[src/rtl/ex_muldiv_unit.sv]
// Iterative EX-stage multiply/divide unit: radix-2 shift-add multiply and restoring divide, 32 cycles each.
// Divider datapath is built only when MULDIV_DIV_EN is defined; otherwise DIVU/REMU retire 0 after one cycle.
module ex_muldiv_unit (
    input  logic        clk,
    input  logic        reset_n,
    input  logic        start,
    input  logic [1:0]  op,
    input  logic [31:0] rs1_data,
    input  logic [31:0] rs2_data,
    input  logic [4:0]  rd_address,
    input  logic        flush,
    output logic        stall,
    output logic        busy,
    output logic [31:0] result,
    output logic [4:0]  result_rd_address,
    output logic        result_valid
);

    typedef enum logic [1:0] {
        IDLE,
        RUN,
        DONE
    } state_t;

    localparam logic [1:0] OP_MUL   = 2'b00;
    localparam logic [1:0] OP_MULHU = 2'b01;
    localparam logic [1:0] OP_DIVU  = 2'b10;
    localparam logic [1:0] OP_REMU  = 2'b11;

    state_t      state;
    logic [5:0]  count;
    logic [1:0]  op_q;
    logic [4:0]  rd_q;

    // Multiplier: acc starts as {0, multiplier}; each step adds the multiplicand
    // into the upper half when the current LSB is set, then shifts right.
    logic [31:0] mcand;
    logic [63:0] acc;
    logic [32:0] mul_sum;
    logic [63:0] acc_next;

    always_comb begin
        mul_sum  = {1'b0, acc[63:32]} + {1'b0, (acc[0] ? mcand : 32'd0)};
        acc_next = {mul_sum, acc[31:1]};
    end

`ifdef MULDIV_DIV_EN
    // Restoring divider: the dividend shifts out of quo MSB-first into the
    // partial remainder; quotient bits shift into quo from the bottom.
    logic [31:0] divisor;
    logic [31:0] quo;
    logic [31:0] rem;
    logic [32:0] shifted;
    logic        fits;
    logic [31:0] diff;
    logic [31:0] rem_next;
    logic [31:0] quo_next;

    always_comb begin
        shifted  = {rem, quo[31]};
        fits     = (shifted >= {1'b0, divisor});
        diff     = shifted[31:0] - divisor;
        rem_next = fits ? diff : shifted[31:0];
        quo_next = {quo[30:0], fits};
    end
`endif

    logic        fast_path;
    logic [31:0] fast_result;
    logic [31:0] run_result;

    always_comb begin
`ifdef MULDIV_DIV_EN
        fast_path   = op[1] && (rs2_data == 32'd0);
        fast_result = op[0] ? rs1_data : '1;
`else
        fast_path   = op[1];
        fast_result = '0;
`endif
        case (op_q)
            OP_MUL:   run_result = acc_next[31:0];
            OP_MULHU: run_result = acc_next[63:32];
`ifdef MULDIV_DIV_EN
            OP_DIVU:  run_result = quo_next;
            OP_REMU:  run_result = rem_next;
`else
            OP_DIVU:  run_result = '0;
            OP_REMU:  run_result = '0;
`endif
            default:  run_result = '0;
        endcase
    end

    // stall must respond in the issue cycle, so it is combinational on start.
    always_comb begin
        stall = reset_n && (((state == IDLE) && start && !flush) || (state == RUN));
        busy  = reset_n && (state != IDLE);
    end

    always_ff @(posedge clk or negedge reset_n) begin
        if (!reset_n) begin
            state             <= IDLE;
            count             <= '0;
            op_q              <= '0;
            rd_q              <= '0;
            mcand             <= '0;
            acc               <= '0;
`ifdef MULDIV_DIV_EN
            divisor           <= '0;
            quo               <= '0;
            rem               <= '0;
`endif
            result            <= '0;
            result_rd_address <= '0;
            result_valid      <= 1'b0;
        end else begin
            result_valid <= 1'b0;
            if (flush) begin
                state <= IDLE;
            end else begin
                case (state)
                    IDLE: begin
                        if (start) begin
                            if (fast_path) begin
                                state             <= DONE;
                                result            <= fast_result;
                                result_rd_address <= rd_address;
                                result_valid      <= 1'b1;
                            end else begin
                                state   <= RUN;
                                count   <= '0;
                                op_q    <= op;
                                rd_q    <= rd_address;
                                mcand   <= rs2_data;
                                acc     <= {32'd0, rs1_data};
`ifdef MULDIV_DIV_EN
                                divisor <= rs2_data;
                                quo     <= rs1_data;
                                rem     <= '0;
`endif
                            end
                        end
                    end
                    RUN: begin
                        acc   <= acc_next;
`ifdef MULDIV_DIV_EN
                        quo   <= quo_next;
                        rem   <= rem_next;
`endif
                        count <= count + 6'd1;
                        if (count == 6'd31) begin
                            state             <= DONE;
                            result            <= run_result;
                            result_rd_address <= rd_q;
                            result_valid      <= 1'b1;
                        end
                    end
                    DONE: begin
                        state <= IDLE;
                    end
                    default: begin
                        state <= IDLE;
                    end
                endcase
            end
        end
    end

endmodule

[config.mk]
export PLATFORM = asap7
export DESIGN_NAME = ex_muldiv_unit
export DESIGN_NICKNAME = d
export VERILOG_FILES = /design/src/rtl/ex_muldiv_unit.sv
export SDC_FILE = /design/constraint.sdc
export NUM_CORES = 1
export LEC_CHECK = 0
export BUFFER_PORTS_ARGS = -buffer_cell BUFx4_ASAP7_75t_R
export CORE_UTILIZATION = 37
export CORNER = TC
export CTS_CLUSTER_SIZE = 24
export DETAILED_ROUTE_END_ITERATION = 6
export PLACE_DENSITY = 0.62
export SYNTH_ARGS = -nofsm -noshare
export SYNTH_HDL_FRONTEND = slang
export SYNTH_SLANG_ARGS = --single-unit
[constraint.sdc]
# times in ps, capacitances in fF
create_clock -name clk -period 1070 [get_ports clk]
set_input_delay 53.5 -clock clk [delete_from_list [all_inputs] [get_ports clk]]
set_output_delay 53.5 -clock clk [all_outputs]
set_load 0.5 [all_outputs]
## Word level (Yosys, flattened, before mapping)

Index checks and enable logic that the tools add are counted.

- Bits in registers: 148

- Bitwise operators: 2
- Mux-type cells: 26
- Add/subtract/negate cells: 2
- Equal/unequal tests: 8
- Reduce and logical (&&, ||, !) cells: 14

Operators with widths:

| cell | count |
|---|---|
| two-way mux 32 bit | 4 |
| two-way mux 64 bit | 2 |
| one-hot mux 32 bit (2 select lines) | 2 |
| one-hot mux 64 bit (2 select lines) | 1 |
| adder 32 x 32 -> 33 bit | 1 |
| two-way mux 5 bit | 3 |
| two-way mux 6 bit | 2 |
| one-hot mux 6 bit (2 select lines) | 1 |
| one-hot mux 5 bit (2 select lines) | 1 |
| two-way mux 2 bit | 4 |
| AND reduction 4 bit | 2 |
| adder 6 x 1 -> 6 bit (second input constant) | 1 |
| equality test 6 x 5 -> 1 bit (second input constant) | 1 |
| != test 2 bit (second input constant) | 3 |
| AND reduction 5 bit | 1 |
| logical AND 1 bit | 4 |
| logical NOT 2 bit | 2 |
| two-way mux 1 bit | 4 |
| one-hot mux 2 bit (2 select lines) | 1 |
| nonzero test 2 bit | 2 |
| != test 3 x 2 -> 1 bit (second input constant) | 1 |
| != test 3 bit (second input constant) | 1 |
| equality test 2 x 1 -> 1 bit (second input constant) | 1 |
| != test 2 x 1 -> 1 bit (second input constant) | 1 |
| other kinds (5) | 6 |

## Longest topological paths before layout

Gate-level depths: netlist of run 1.

- Word-level depth: 5
- Gate-level depth with buffers: 16
- Depth with buffers taken out: 11

## Least setup slack after synthesis of run 1

OpenSTA, ideal clock, no wires.

- Path kind: flip-flop to flip-flop
- From: register acc[0]
- To: register result[23]
- Period minus slack after synthesis: 556.6 ps
- Library setup time: 8.7 ps
- Buffers on the path: 5
- Slack: 513.4 ps
- Data arrival time: 547.9 ps
- Cell stages (with the launch flop): 17
- Path through: DFFASRHQNx1 BUFx6f BUFx3 BUFx3 BUFx3 BUFx2 OR3x1 FAx1 INVx1 OR4x1 OA21x2 AO21x1 AO21x1 OA211x2 OA21x2 OA211x2 OR3x1

- Cells in the longest elaborated chain, start to end: 5

Ends and longest elaborated chain:

| what | RTL line | source |
|---|---|---|
| from (decl) | 38 | `logic [63:0] acc;` |
| from (signal assigned) | 135 | `acc <= {32'd0, rs1_data};` |
| from (signal assigned) | 145 | `acc <= acc_next;` |
| two-way mux 32 bit | 43 | `mul_sum = {1'b0, acc[63:32]} + {1'b0, (acc[0] ? mcand : 32'd0)};` |
| adder 32 x 32 -> 33 bit | 43 |  |
| one-hot mux 32 bit (2 select lines) | 80 | `case (op_q)` |
| two-way mux 32 bit | 151 | `if (count == 6'd31) begin` |
| one-hot mux 32 bit (2 select lines) | 121 | `case (state)` |
| to (signal assigned) | 126 | `result <= fast_result;` |
| to (signal assigned) | 153 | `result <= run_result;` |
| to (decl) | 14 | `output logic [31:0] result,` |

No other way between the ends. The select of a mux whose other input is x is not followed.
A chain may end at the register's enable or synchronous reset.

## Worst setup path after layout of run 1

- From: register count[1]
- To: register result_rd_address[4]

- Cells in the longest elaborated chain, start to end: 3

Ends and longest elaborated chain:

| what | RTL line | source |
|---|---|---|
| from (decl) | 31 | `logic [5:0] count;` |
| from (signal assigned) | 150 | `count <= count + 6'd1;` |
| equality test 6 x 5 -> 1 bit | 151 |  |
| != test 2 x 1 -> 1 bit (no source line) | n/a |  |
| AND reduction 5 bit (no source line) | n/a |  |
| to (signal assigned) | 127 | `result_rd_address <= rd_address;` |
| to (signal assigned) | 154 | `result_rd_address <= rd_q;` |
| to (decl) | 15 | `output logic [4:0] result_rd_address,` |

No other way between the ends.

==> results by group, run 1 <==
Final layout
  – Sequential cell area: 56.1 sq um
  – Multi-input logic area: 86.6 sq um
  – Finished Cell Area: 179 sq um
  – # fillers: 2098
  – Ant diodes: 0
  – NumNets Final: 1459
  – Most frequent cells in the layout: 148 x DFFASRHQNx1, 148 x TIEHIx1, 121 x INVx1
  – Layout Area Growth over Synthesis: 14.9%
  – Share of cells above drive strength 1: 33.7%

Global route
  – M3 GRT Util: 18.3%
  – GRT Util Overall: 8.66%
  – M4 track demand over resource: 1.95%
  – Number of global-route vias before repair: 10400
  – GR Util M2: 19.9%
  – Global-route wire length before repair: 5.61 mm
  – Largest net degree at the start of global routing: 84
  – Gr ovfl total: 0
  – GR peak layer: M2

Placement
  – Placement Cell Area: 171 sq um
  – RD Place Congestion: 0.563
  – Port Buffers: 114
  – Detailed Place HPWL: 2.61 mm
  – Post-place setup slack: 536 ps

Detailed routing
  – Drt wl/cell: 2.33 um
  – Remaining DRCs: 0
  – DRT Pass-1 Iters: 4
  – Vias: 11500
  – WL final: 3.60 mm
  – Antenna-violating nets left: 0
  – DR vias/cell: 7.46
  – Iter 0 DRT Violations: 290

STA
  – Hold Violations, Final: 0
  – Setup-failing EPs final: 0
  – RSZ-0062 raised after global routing: false
  – Setup Skew: 8.13 ps
  – Worst Tran Pin Value: 258 ps
  – Rel. slew slack: 19.3%
  – Final cycle utilization of the critical path: 51.2%
  – Slew Viols, Final: 0
  – Final min period: 548 ps
  – Post-route setup slack: 522 ps
  – Fmax: 1820 MHz
  – Final TNS setup: 0 ps

Synthesis
  – Syn Area/Cell: 0.135 sq um
  – Seq/Total Area, Yosys: 36.0%
  – FF+latch count, synth: 148
  – Mapped cell area: 156 sq um
  – Yosys cell types: 44
  – Mapped Cells: 1156
  – Synthesis Warnings: 1

Min path
  – Hold Crit Class: input port to async pin

Clock tree
  – Worst-path clk slew: 16 ps
  – Root Buffer: BUFx4
  – CTS Sinks: 148
  – CTS tree: done
  – Worst skew pair latency: 89 ps
  – CTS buffer count: 17
  – Number of H-tree levels: 4
  – Clk buf depth: 2

Critical path
  – Max FO, Critical Path: 26
  – Crit path cell chain: OR4x1, NOR2x1, AND3x1, OAI21x1, INVx1, OA211x2, AOI21x1
  – Worst setup SP type: register
  – Setup CP Type: register to register
  – Worst Path Required: 1134 ps
  – Worst path slowest cell: INVx1
  – CP arrival: 612 ps
  – Max stage delay on crit path: 146 ps
  – Worst Setup End Kind: register

Run status
  – Status: finished, final reports clean

Die
  – Core area: 414 sq um
  – Floorplan die width: 22.5 um
  – Io pins: 115
  – Die ar.: 507 sq um
  – Placement Rows: 75
  – Initial Util: 37.6%
  – Chip height: 22.5 um

Power and ir drop
  – PwrDens: 4410 nW/um^2
  – Leak Pwr: 134 nW
  – Peak VDD IR: 1.55 mV

Run
  – Max Cap Viol: 0
[sequential cells by signal, indices dropped and copies added, names as in the netlist]
signal and flops:
rd_q 5, acc 64, result_valid 1, result 32
op_q 1, state 2, result_rd_address 5, count 6
mcand 32
[power by group]
group	switching, mW	internal, mW	leakage (nW)	total, mW
sequential	0.0743	0.179	24.3	0.253
clock	0.0686	0.0824	7.03	0.151
combinational	0.180	0.206	103	0.386
total	0.323	0.467	134	0.790
[kinds of logic (layout without fill, tap and decap cells)]
group	Yosys count	count (layout)	share of synthesized area [%]
AO/OA/AOI/OAI	352	352	26.1
XOR/XNOR	76	76	7.87
adder cells (fa/ha/maj)	15	15	1.31
buffers and inverters	220	312	8.41
flip-flops	148	148	36.0
other	1	148	0.0281
AND/OR/NAND/NOR	344	344	20.3
[cells in the mapped netlist]
cell | count | area (sq um)
DFFASRHQNx1 | 148 | 56.1
INVx1 | 121 | 5.29
NOR2x1 | 84 | 7.35
BUFx2 | 82 | 5.98
AO21x1 | 73 | 6.39
XNOR2x2 | 68 | 10.9
AOI21x1 | 63 | 7.35
NAND2x1 | 60 | 5.25
OA21x2 | 60 | 6.12
OR2x2 | 49 | 4.29
OA211x2 | 46 | 5.37
OR3x1 | 41 | 3.59
OAI22x1 | 39 | 5.69
OR4x1 | 32 | 3.27
AND3x1 | 29 | 2.54
AND2x2 | 17 | 1.49
OR5x1 | 16 | 1.87
AO32x1 | 15 | 1.75
OAI21x1 | 15 | 1.75
AO22x1 | 14 | 1.84
MAJx2 | 14 | 1.84
BUFx3 | 11 | 0.962
AND4x1 | 8 | 0.816
OA33x2 | 8 | 1.17
XNOR2x1 | 5 | 0.875
AO221x1 | 4 | 0.583
BUFx4f | 4 | 0.467
OA22x2 | 4 | 0.583
AO31x2 | 3 | 0.700
NAND3x1 | 3 | 0.481
NOR3x1 | 3 | 0.481
XOR2x2 | 3 | 0.481
AO211x2 | 2 | 0.467
AO33x2 | 2 | 0.292
AND2x4 | 1 | 0.146
AND5x1 | 1 | 0.117
AO21x2 | 1 | 0.102
AO22x2 | 1 | 0.146
AOI221x1 | 1 | 0.204
AOI22x1 | 1 | 0.146
BUFx12f | 1 | 0.262
BUFx6f | 1 | 0.146
FAx1 | 1 | 0.204
TIEHIx1 | 1 | 0.0437
[cell type report]
class,count,area share (%)
tie,148,3.61
tap,150,2.44
clock inverter,9,0.586
clock buffer,22,2.29
sequential,148,31.3
timing repair buffer,160,8.44
inverter,121,2.95
multi-input combinational,787,48.4
[routing by layer]
layer | wire length, um | share of wire [%] | vias up
M2 | 1380 | 38 | 6570
M4 | 238 | 6.6 | 91
M5 | 93 | 2.6 | 0
M1 | - | - | 4306
M3 | 1880 | 52 | 552
M6 | 0 | 0 | 0
M7 | 0 | 0 | -
[path summary, 6_finish.rpt]
check | depth (start not counted) | to | slack, ps | start
worst max-delay path | 7 | result_rd_address[4] | 522 | count[1]
worst min-delay path | 1 | acc[25] | 3 | reset_n
worst max register to register | 7 | result_rd_address[4] | 522 | count[1]
worst min register to register | 1 | result[31] | 57 | result[31]
max in group asynchronous | 2 | acc[46] | 872 | reset_n
min in group clk | 3 | mcand[3] | 8 | rs2_data[3]
[repair_timing]
item	in CTS	in global routing
hold buffers	37	0
endpoints found under the setup margin	0	0
hold endpoints to repair	37	0
setup buffers	0	0
resized for setup	0	0
[metrics by stage]
step | instances | power (mW) | util, % | hold WS [ps]
floorplan | 1303 | 0.597 | - | 32.3
global placement | 1477 | 0.637 | 41.3 | 57.2
detailed placement | 1477 | 0.639 | 41.3 | 57.6
CTS | 1545 | 0.794 | 43.2 | 3.53
global route | 1545 | 0.820 | 43.2 | 2.92
finish | 1545 | 0.790 | 43.2 | 3.23
[worst max-delay path, delay by kind of cell, from the launching register on]
kind / cells / cell delay (ps)
compound gates: 3 / 202
buf+inv: 1 / 146
simple gates: 3 / 88
flops: 1 / 75
Note: power is estimated with default switching activity, not from simulation.
==> run 2: changes to the inputs <==
==> constraint.sdc (replaced) <==
# times in ps, capacitances in fF
create_clock -name clk -period 550 [get_ports clk]
set_input_delay 27.5 -clock clk [delete_from_list [all_inputs] [get_ports clk]]
set_output_delay 27.5 -clock clk [all_outputs]
set_load 0.5 [all_outputs]
==> results by group, run 2 (synthesized netlist as in run 1, its figures left out) <==
Detailed routing
  – Iter 0 DRT Violations: 393 (+36%)
  – Drt wl/cell: 2.24 um (-3.5%)
  – Vias: 12200 (+5.7%)
  – Antenna-violating nets left: 0 (unchanged)
  – Remaining DRCs: 0 (unchanged)
  – WL final: 3.76 mm (+4.5%)
  – DRT Pass-1 Iters: 4 (unchanged)
  – DR vias/cell: 7.27 (-2.4%)

STA
  – Final TNS setup: 0 ps (unchanged)
  – Final min period: 483 ps (-65.3 ps)
  – Hold Violations, Final: 0 (unchanged)
  – Worst Tran Pin Value: 267 ps (+8.69 ps)
  – Final hold slack: 5.07 ps (+1.84 ps)
  – Slew Viols, Final: 0 (unchanged)
  – Rel. slew slack: 16.5% (-2.7 points)
  – Final cycle utilization of the critical path: 87.8% (+37 points)
  – Setup Skew: 5.76 ps (-2.37 ps)
  – RSZ-0062 raised after global routing: false
  – Setup-failing EPs final: 0 (unchanged)
  – Fmax: 2070 MHz (+14%)

Die
  – Placement Rows: 75 (unchanged)
  – Initial Util: 37.6% (unchanged)
  – Core area: 414 sq um (unchanged)
  – Die ar.: 507 sq um (unchanged)
  – Floorplan die width: 22.5 um (unchanged)
  – Chip height: 22.5 um (unchanged)
  – Io pins: 115 (unchanged)

Final layout
  – Reg with most FFs: acc
  – Flip-flop count of the largest register after layout: 64 (unchanged)
  – Commonest non-fill, non-tap cell in the layout: BUFx2
  – Most frequent cells in the layout: 158 x BUFx2, 148 x DFFASRHQNx1, 148 x TIEHIx1
  – Sequential cell area: 56.1 sq um (unchanged)
  – # fillers: 2181 (+4.0%)
  – Share of cells above drive strength 1: 39.3% (+5.6 points)
  – Ant diodes: 0 (unchanged)
  – Multi-input logic area: 86.6 sq um (unchanged)
  – Regs by FF count: acc x64, mcand x32, result x32
  – NumNets Final: 1587 (+8.8%)
  – Layout Area Growth over Synthesis: 21.4%

Global route
  – Global-route wire length before repair: 5.87 mm (+4.6%)
  – GRT Util Overall: 9.03% (+0.38 points)
  – Number of global-route vias before repair: 11200 (+7.3%)
  – Gr ovfl total: 0 (unchanged)
  – Largest net degree at the start of global routing: 111 (+32%)

Clock tree
  – Post_cts resized: 0 (unchanged)
  – Worst skew pair latency: 89 ps (about the same)
  – Postcts setup bufs: 0 (unchanged)
  – Number of H-tree levels: 4 (unchanged)
  – Root Buffer: BUFx4
  – CTS Sinks: 148 (unchanged)
  – CTS tree: done
  – Worst-path clk slew: 18 ps (+2 ps)
  – Clk buf depth: 2 (unchanged)
  – CTS buffer count: 17 (unchanged)

Power and ir drop
  – Internal power component: 0.922 mW (+97%)
  – Net Sw Power: 0.655 mW (+100%)
  – Peak VDD IR: 3.43 mV (+120%)
  – Comb power frac: 49.6% (+0.7 points)
  – Net Sw Frac: 41.6% (+0.70 points)
  – Clk pwr share: 19.0% (about the same)
  – Leak Pwr: 145 nW (+7.7%)
  – Sequential share of power: 31.4% (-0.6 points)
  – PwrDens: 8340 nW/um^2 (+89%)

Placement
  – Port Buffers: 114 (unchanged)
  – Detailed Place HPWL: 2.67 mm (+2.4%)
  – RD Place Congestion: 0.566 (+0.41%)

Critical path
  – CP arrival: 546 ps (-65 ps)
  – Worst Setup End Kind: register
  – CP delay by family, top: simple AND/OR/NAND/NOR gates
  – Worst setup SP type: register
  – Setup CP Type: register to register
  – Max stage delay on crit path: 71 ps (-75 ps)
  – Crit path cell chain: BUFx6f, INVx1, BUFx3, OA21x2, OR3x1, NAND2x1, AND2x2, AND3x1, AO221x1, XNOR2x2, OAI22x1
  – Max FO, Critical Path: 64 (+150%)
  – Worst Path Buf+Inv: 3 (+2)
  – Worst Path Required: 614 ps (-520 ps)
  – Worst path slowest cell: DFFASRHQNx1

Min path
  – Hold Crit Class: input port to async pin

Run status
  – Status: finished, final reports clean

Run
  – Max Cap Viol: 0 (unchanged)
## run 2: what timing repair did
item | in CTS | in global routing
hold buffers | 154 | 4
setup endpoints to repair | 0 | 0
endpoints found under the hold margin | 113 | 13
## run 2: metrics by stage
step	setup slack (ps)	instances	power, mW	instance area (sq um)	utilization, %
2_1_floorplan	1.33	1303	1.16	162	-
3_5_place_dp	97.3	1484	1.25	172	41.5
6_report	67.3	1674	1.58	189	45.6
4_1_cts	90.1	1670	1.58	189	45.6
3_3_place_gp	103	1484	1.24	172	41.5
5_1_grt	70.9	1674	1.63	189	45.6
## run 2: path summary, 6_finish.rpt
check / startpoint / endpoint / slack [ps] / depth (start not counted)
max in group asynchronous: reset_n / acc[44] / 448 / 4
setup reg to reg: acc[0] / acc[61] / 67 / 11
min in group clk: rs1_data[20] / acc[20] / 6 / 5
hold / removal: reset_n / acc[24] / 5 / 4
hold reg to reg: result[13] / result[13] / 56 / 1
setup / recovery: acc[0] / acc[61] / 67 / 11
## run 2: layer usage
layer  track usage [%]  routed length, um  vias up
M1                   -                  -     4564
M2                20.6               1430     6906
M3                19.2               1970      611
M4                1.98                267       95
M5                2.05                 95        0
M6                   0                  0        0
M7                   0                  0        -
## run 2: power groups by stage
stage / clock, mW / combinational [mW] / sequential, mW
2_1_floorplan: 0 / 0.755 / 0.407
3_3_place_gp: 0 / 0.743 / 0.499
3_5_place_dp: 0 / 0.746 / 0.501
4_1_cts: 0.303 / 0.782 / 0.495
5_1_grt: 0.313 / 0.817 / 0.504
6_report: 0.300 / 0.782 / 0.495
## run 2: final cells by class
type / instances / area share (%)
well taps: 150 / 2.31
repair buffers: 288 / 13.1
inverters: 121 / 2.80
clock buffers: 18 / 1.87
clock inverters: 14 / 1.02
tie cells: 148 / 3.42
flip-flops and latches: 148 / 29.7
multi-input cells: 787 / 45.8
## run 2: worst reg2reg max path, delay by kind of cell (launching register included)
kind                      cells  stage delay (ps)
buffers and inverters         3              149
and+or+nand+nor               4              120
DFF                           1               71
AOI/OAI and AO/OA             3               78
xor gates and xnor gates      1               40
==> run 3: changes to the inputs <==
--- a/config.mk
+++ b/config.mk
@@ -10,6 +10,7 @@
 export CORNER = TC
 export CTS_CLUSTER_SIZE = 24
 export DETAILED_ROUTE_END_ITERATION = 6
+export GPL_TIMING_DRIVEN = 0
 export PLACE_DENSITY = 0.62
 export SYNTH_ARGS = -nofsm -noshare
 export SYNTH_HDL_FRONTEND = slang
==> results by group, run 3 (synthesized netlist as in run 1, its figures left out) <==
Die
  – Core area: 414 sq um (unchanged)
  – Chip height: 22.5 um (unchanged)
  – Floorplan die width: 22.5 um (unchanged)
  – Initial Util: 37.6% (unchanged)
  – Die ar.: 507 sq um (unchanged)
  – Io pins: 115 (unchanged)
  – Placement Rows: 75 (unchanged)

Min path
  – Cell depth of the worst hold path: 5
  – Hold Crit Class: input port to register

Critical path
  – Setup CP Type: register to register
  – Max FO, Critical Path: 36 (-44%)
  – R2r endpoint: acc[51]
  – Max stage delay on crit path: 62 ps (-9 ps)
  – Setup crit start: acc[0]
  – RR Startpoint: acc[0]
  – Worst Setup End Kind: register
  – Worst setup SP type: register
  – Cells on worst reg2reg path: 13 (+2)
  – CP arrival: 604 ps (+58 ps)
  – Worst path slowest cell: DFFASRHQNx1
  – Crit path cell chain: BUFx6f, BUFx3, OR3x1, FAx1, INVx1, OR4x1, OA21x2, AO21x1, AO21x1, OA211x2, OA21x2, XNOR2x2, AO22x2
  – Worst R2R Setup Slack: 14 ps (-54 ps)
  – CP Capture Point: acc[51]
  – Worst Path Required: 618 ps (+4 ps)

Detailed routing
  – Vias: 12800 (+5.3%)
  – Iter 0 DRT Violations: 311 (-21%)
  – Antenna-violating nets left: 0 (unchanged)
  – Drt wl/cell: 2.33 um (+3.7%)
  – WL final: 4.07 mm (+8.2%)
  – DR vias/cell: 7.34 (+0.92%)
  – Remaining DRCs: 0 (unchanged)
  – DRT Pass-1 Iters: 4 (unchanged)

STA
  – Setup Skew: 6.01 ps (+0.250 ps)
  – Rel. slew slack: 58.5% (+42 points)
  – Hold Violations, Final: 0 (unchanged)
  – Fmax: 1860 MHz (-10%)
  – RSZ-0062 raised after global routing: false
  – Final cycle utilization of the critical path: 97.5% (+9.8 points)
  – Final TNS setup: 0 ps (unchanged)
  – Final hold slack: 6.76 ps (+1.68 ps)
  – Worst Tran Pin Value: 133 ps (-134 ps)
  – Setup-failing EPs final: 0 (unchanged)
  – Slew Viols, Final: 0 (unchanged)
  – Final min period: 536 ps (+53.7 ps)

Clock tree
  – Worst-path clk slew: 18 ps (about the same)
  – Number of H-tree levels: 4 (unchanged)
  – CTS Sinks: 148 (unchanged)
  – CTS buffer count: 17 (unchanged)
  – CTS tree: done
  – Clk buf depth: 2 (unchanged)
  – Worst skew pair latency: 89 ps (about the same)
  – Postcts setup bufs: 0 (unchanged)
  – Post_cts resized: 0 (unchanged)
  – Root Buffer: BUFx4

Final layout
  – Layout Area Growth over Synthesis: 25.3%
  – Most frequent cells in the layout: 229 x BUFx2, 148 x DFFASRHQNx1, 148 x TIEHIx1
  – Ant diodes: 0 (unchanged)
  – Regs by FF count: acc x64, mcand x32, result x32
  – Share of cells above drive strength 1: 42.0% (+2.7 points)
  – Commonest non-fill, non-tap cell in the layout: BUFx2
  – Finished Cell Area: 195 sq um (+3.3%)
  – Reg with most FFs: acc
  – Flip-flop count of the largest register after layout: 64 (unchanged)
  – NumNets Final: 1660 (+4.6%)

Placement
  – RD Place Congestion: 0.611 (+7.9%)
  – Placement Cell Area: 180 sq um (+4.3%)
  – Detailed Place HPWL: 3.14 mm (+18%)
  – Port Buffers: 114 (unchanged)

Global route
  – Largest net degree at the start of global routing: 43 (-61%)
  – Number of global-route vias before repair: 11600 (+3.9%)
  – Gr ovfl total: 0 (unchanged)
  – GRT Util Overall: 9.82% (+0.79 points)
  – Global-route wire length before repair: 6.27 mm (+6.8%)

Power and ir drop
  – PwrDens: 8350 nW/um^2 (+0.18%)
  – Leak Pwr: 153 nW (+6.1%)
  – Peak VDD IR: 2.55 mV (-25%)

Run status
  – Status: finished, final reports clean

Run
  – Max Cap Viol: 0 (unchanged)
==> run 3: changes by cell type in the layout (fill, tap and decap cells not counted), sizes merged <==
cell / previous run / this run
INV: 133 / 130
BUF: 306 / 383
CKINVDC: 2 / 0
==> run 3: final cells by class <==
cell class	count	area, sq um
fillers	2262	219
multi-input cells	787	86.6
flip-flops and latches	148	56.1
repair buffers	265	23.7
plain buffers	96	7.57
tie cells	148	6.47
inverters	121	5.29
well taps	150	4.37
clock buffers	22	4.36
clock inverters	9	0.802
==> run 3: power breakdown <==
part | switching, mW | internal [mW]
logic | 0.459 | 0.455
clock network | 0.135 | 0.171
registers | 0.0636 | 0.347
total | 0.657 | 0.974
==> run 3: routing by layer <==
metal | wire length (um) | global-route usage (%) | vias up
M5 | 103 | 2.14 | 0
M4 | 337 | 2.49 | 102
M3 | 2040 | 20.1 | 724
M6 | 0 | 0 | 0
M7 | 0 | 0 | -
M2 | 1590 | 23.1 | 7283
M1 | - | - | 4708
==> run 3: how the worst min path moves through the flow <==
stage / startpoint / slack, ps / endpoint
finish: rs1_data[24] / 7 / acc[24]
global route: rs1_data[22] / 1 / acc[22]
CTS: rd_address[1] / 0.006 / rd_q[1]
detailed placement: reset_n / 44 / acc[26]
global placement: result[2] / 57 / result[2]
floorplan: reset_n / 6 / acc[0]
==> run 3: timing repair <==
item | in CTS | in global routing
setup endpoints to repair | 25 | 0
hold endpoints to repair | 105 | 3
hold buffers | 145 | 3
==> run 3: through the flow <==
step	util [%]	worst slack [ps]	power, mW	cells
floorplan	-	1.33	1.16	1303
global placement	43.0	-63.5	1.29	1567
detailed placement	43.3	-64.8	1.30	1570
CTS	47.1	19.4	1.63	1743
global route	47.1	2.43	1.69	1746
finish	47.1	13.6	1.63	1746
==> run 3: critical path, delay by kind of cell (launching register included) <==
kind            cells  cell delay, ps
compound gates      6             178
xor+xnor            1              31
simple gates        2              85
fa+ha+maj           1              39
buf+inv             3             110
flops               1              62
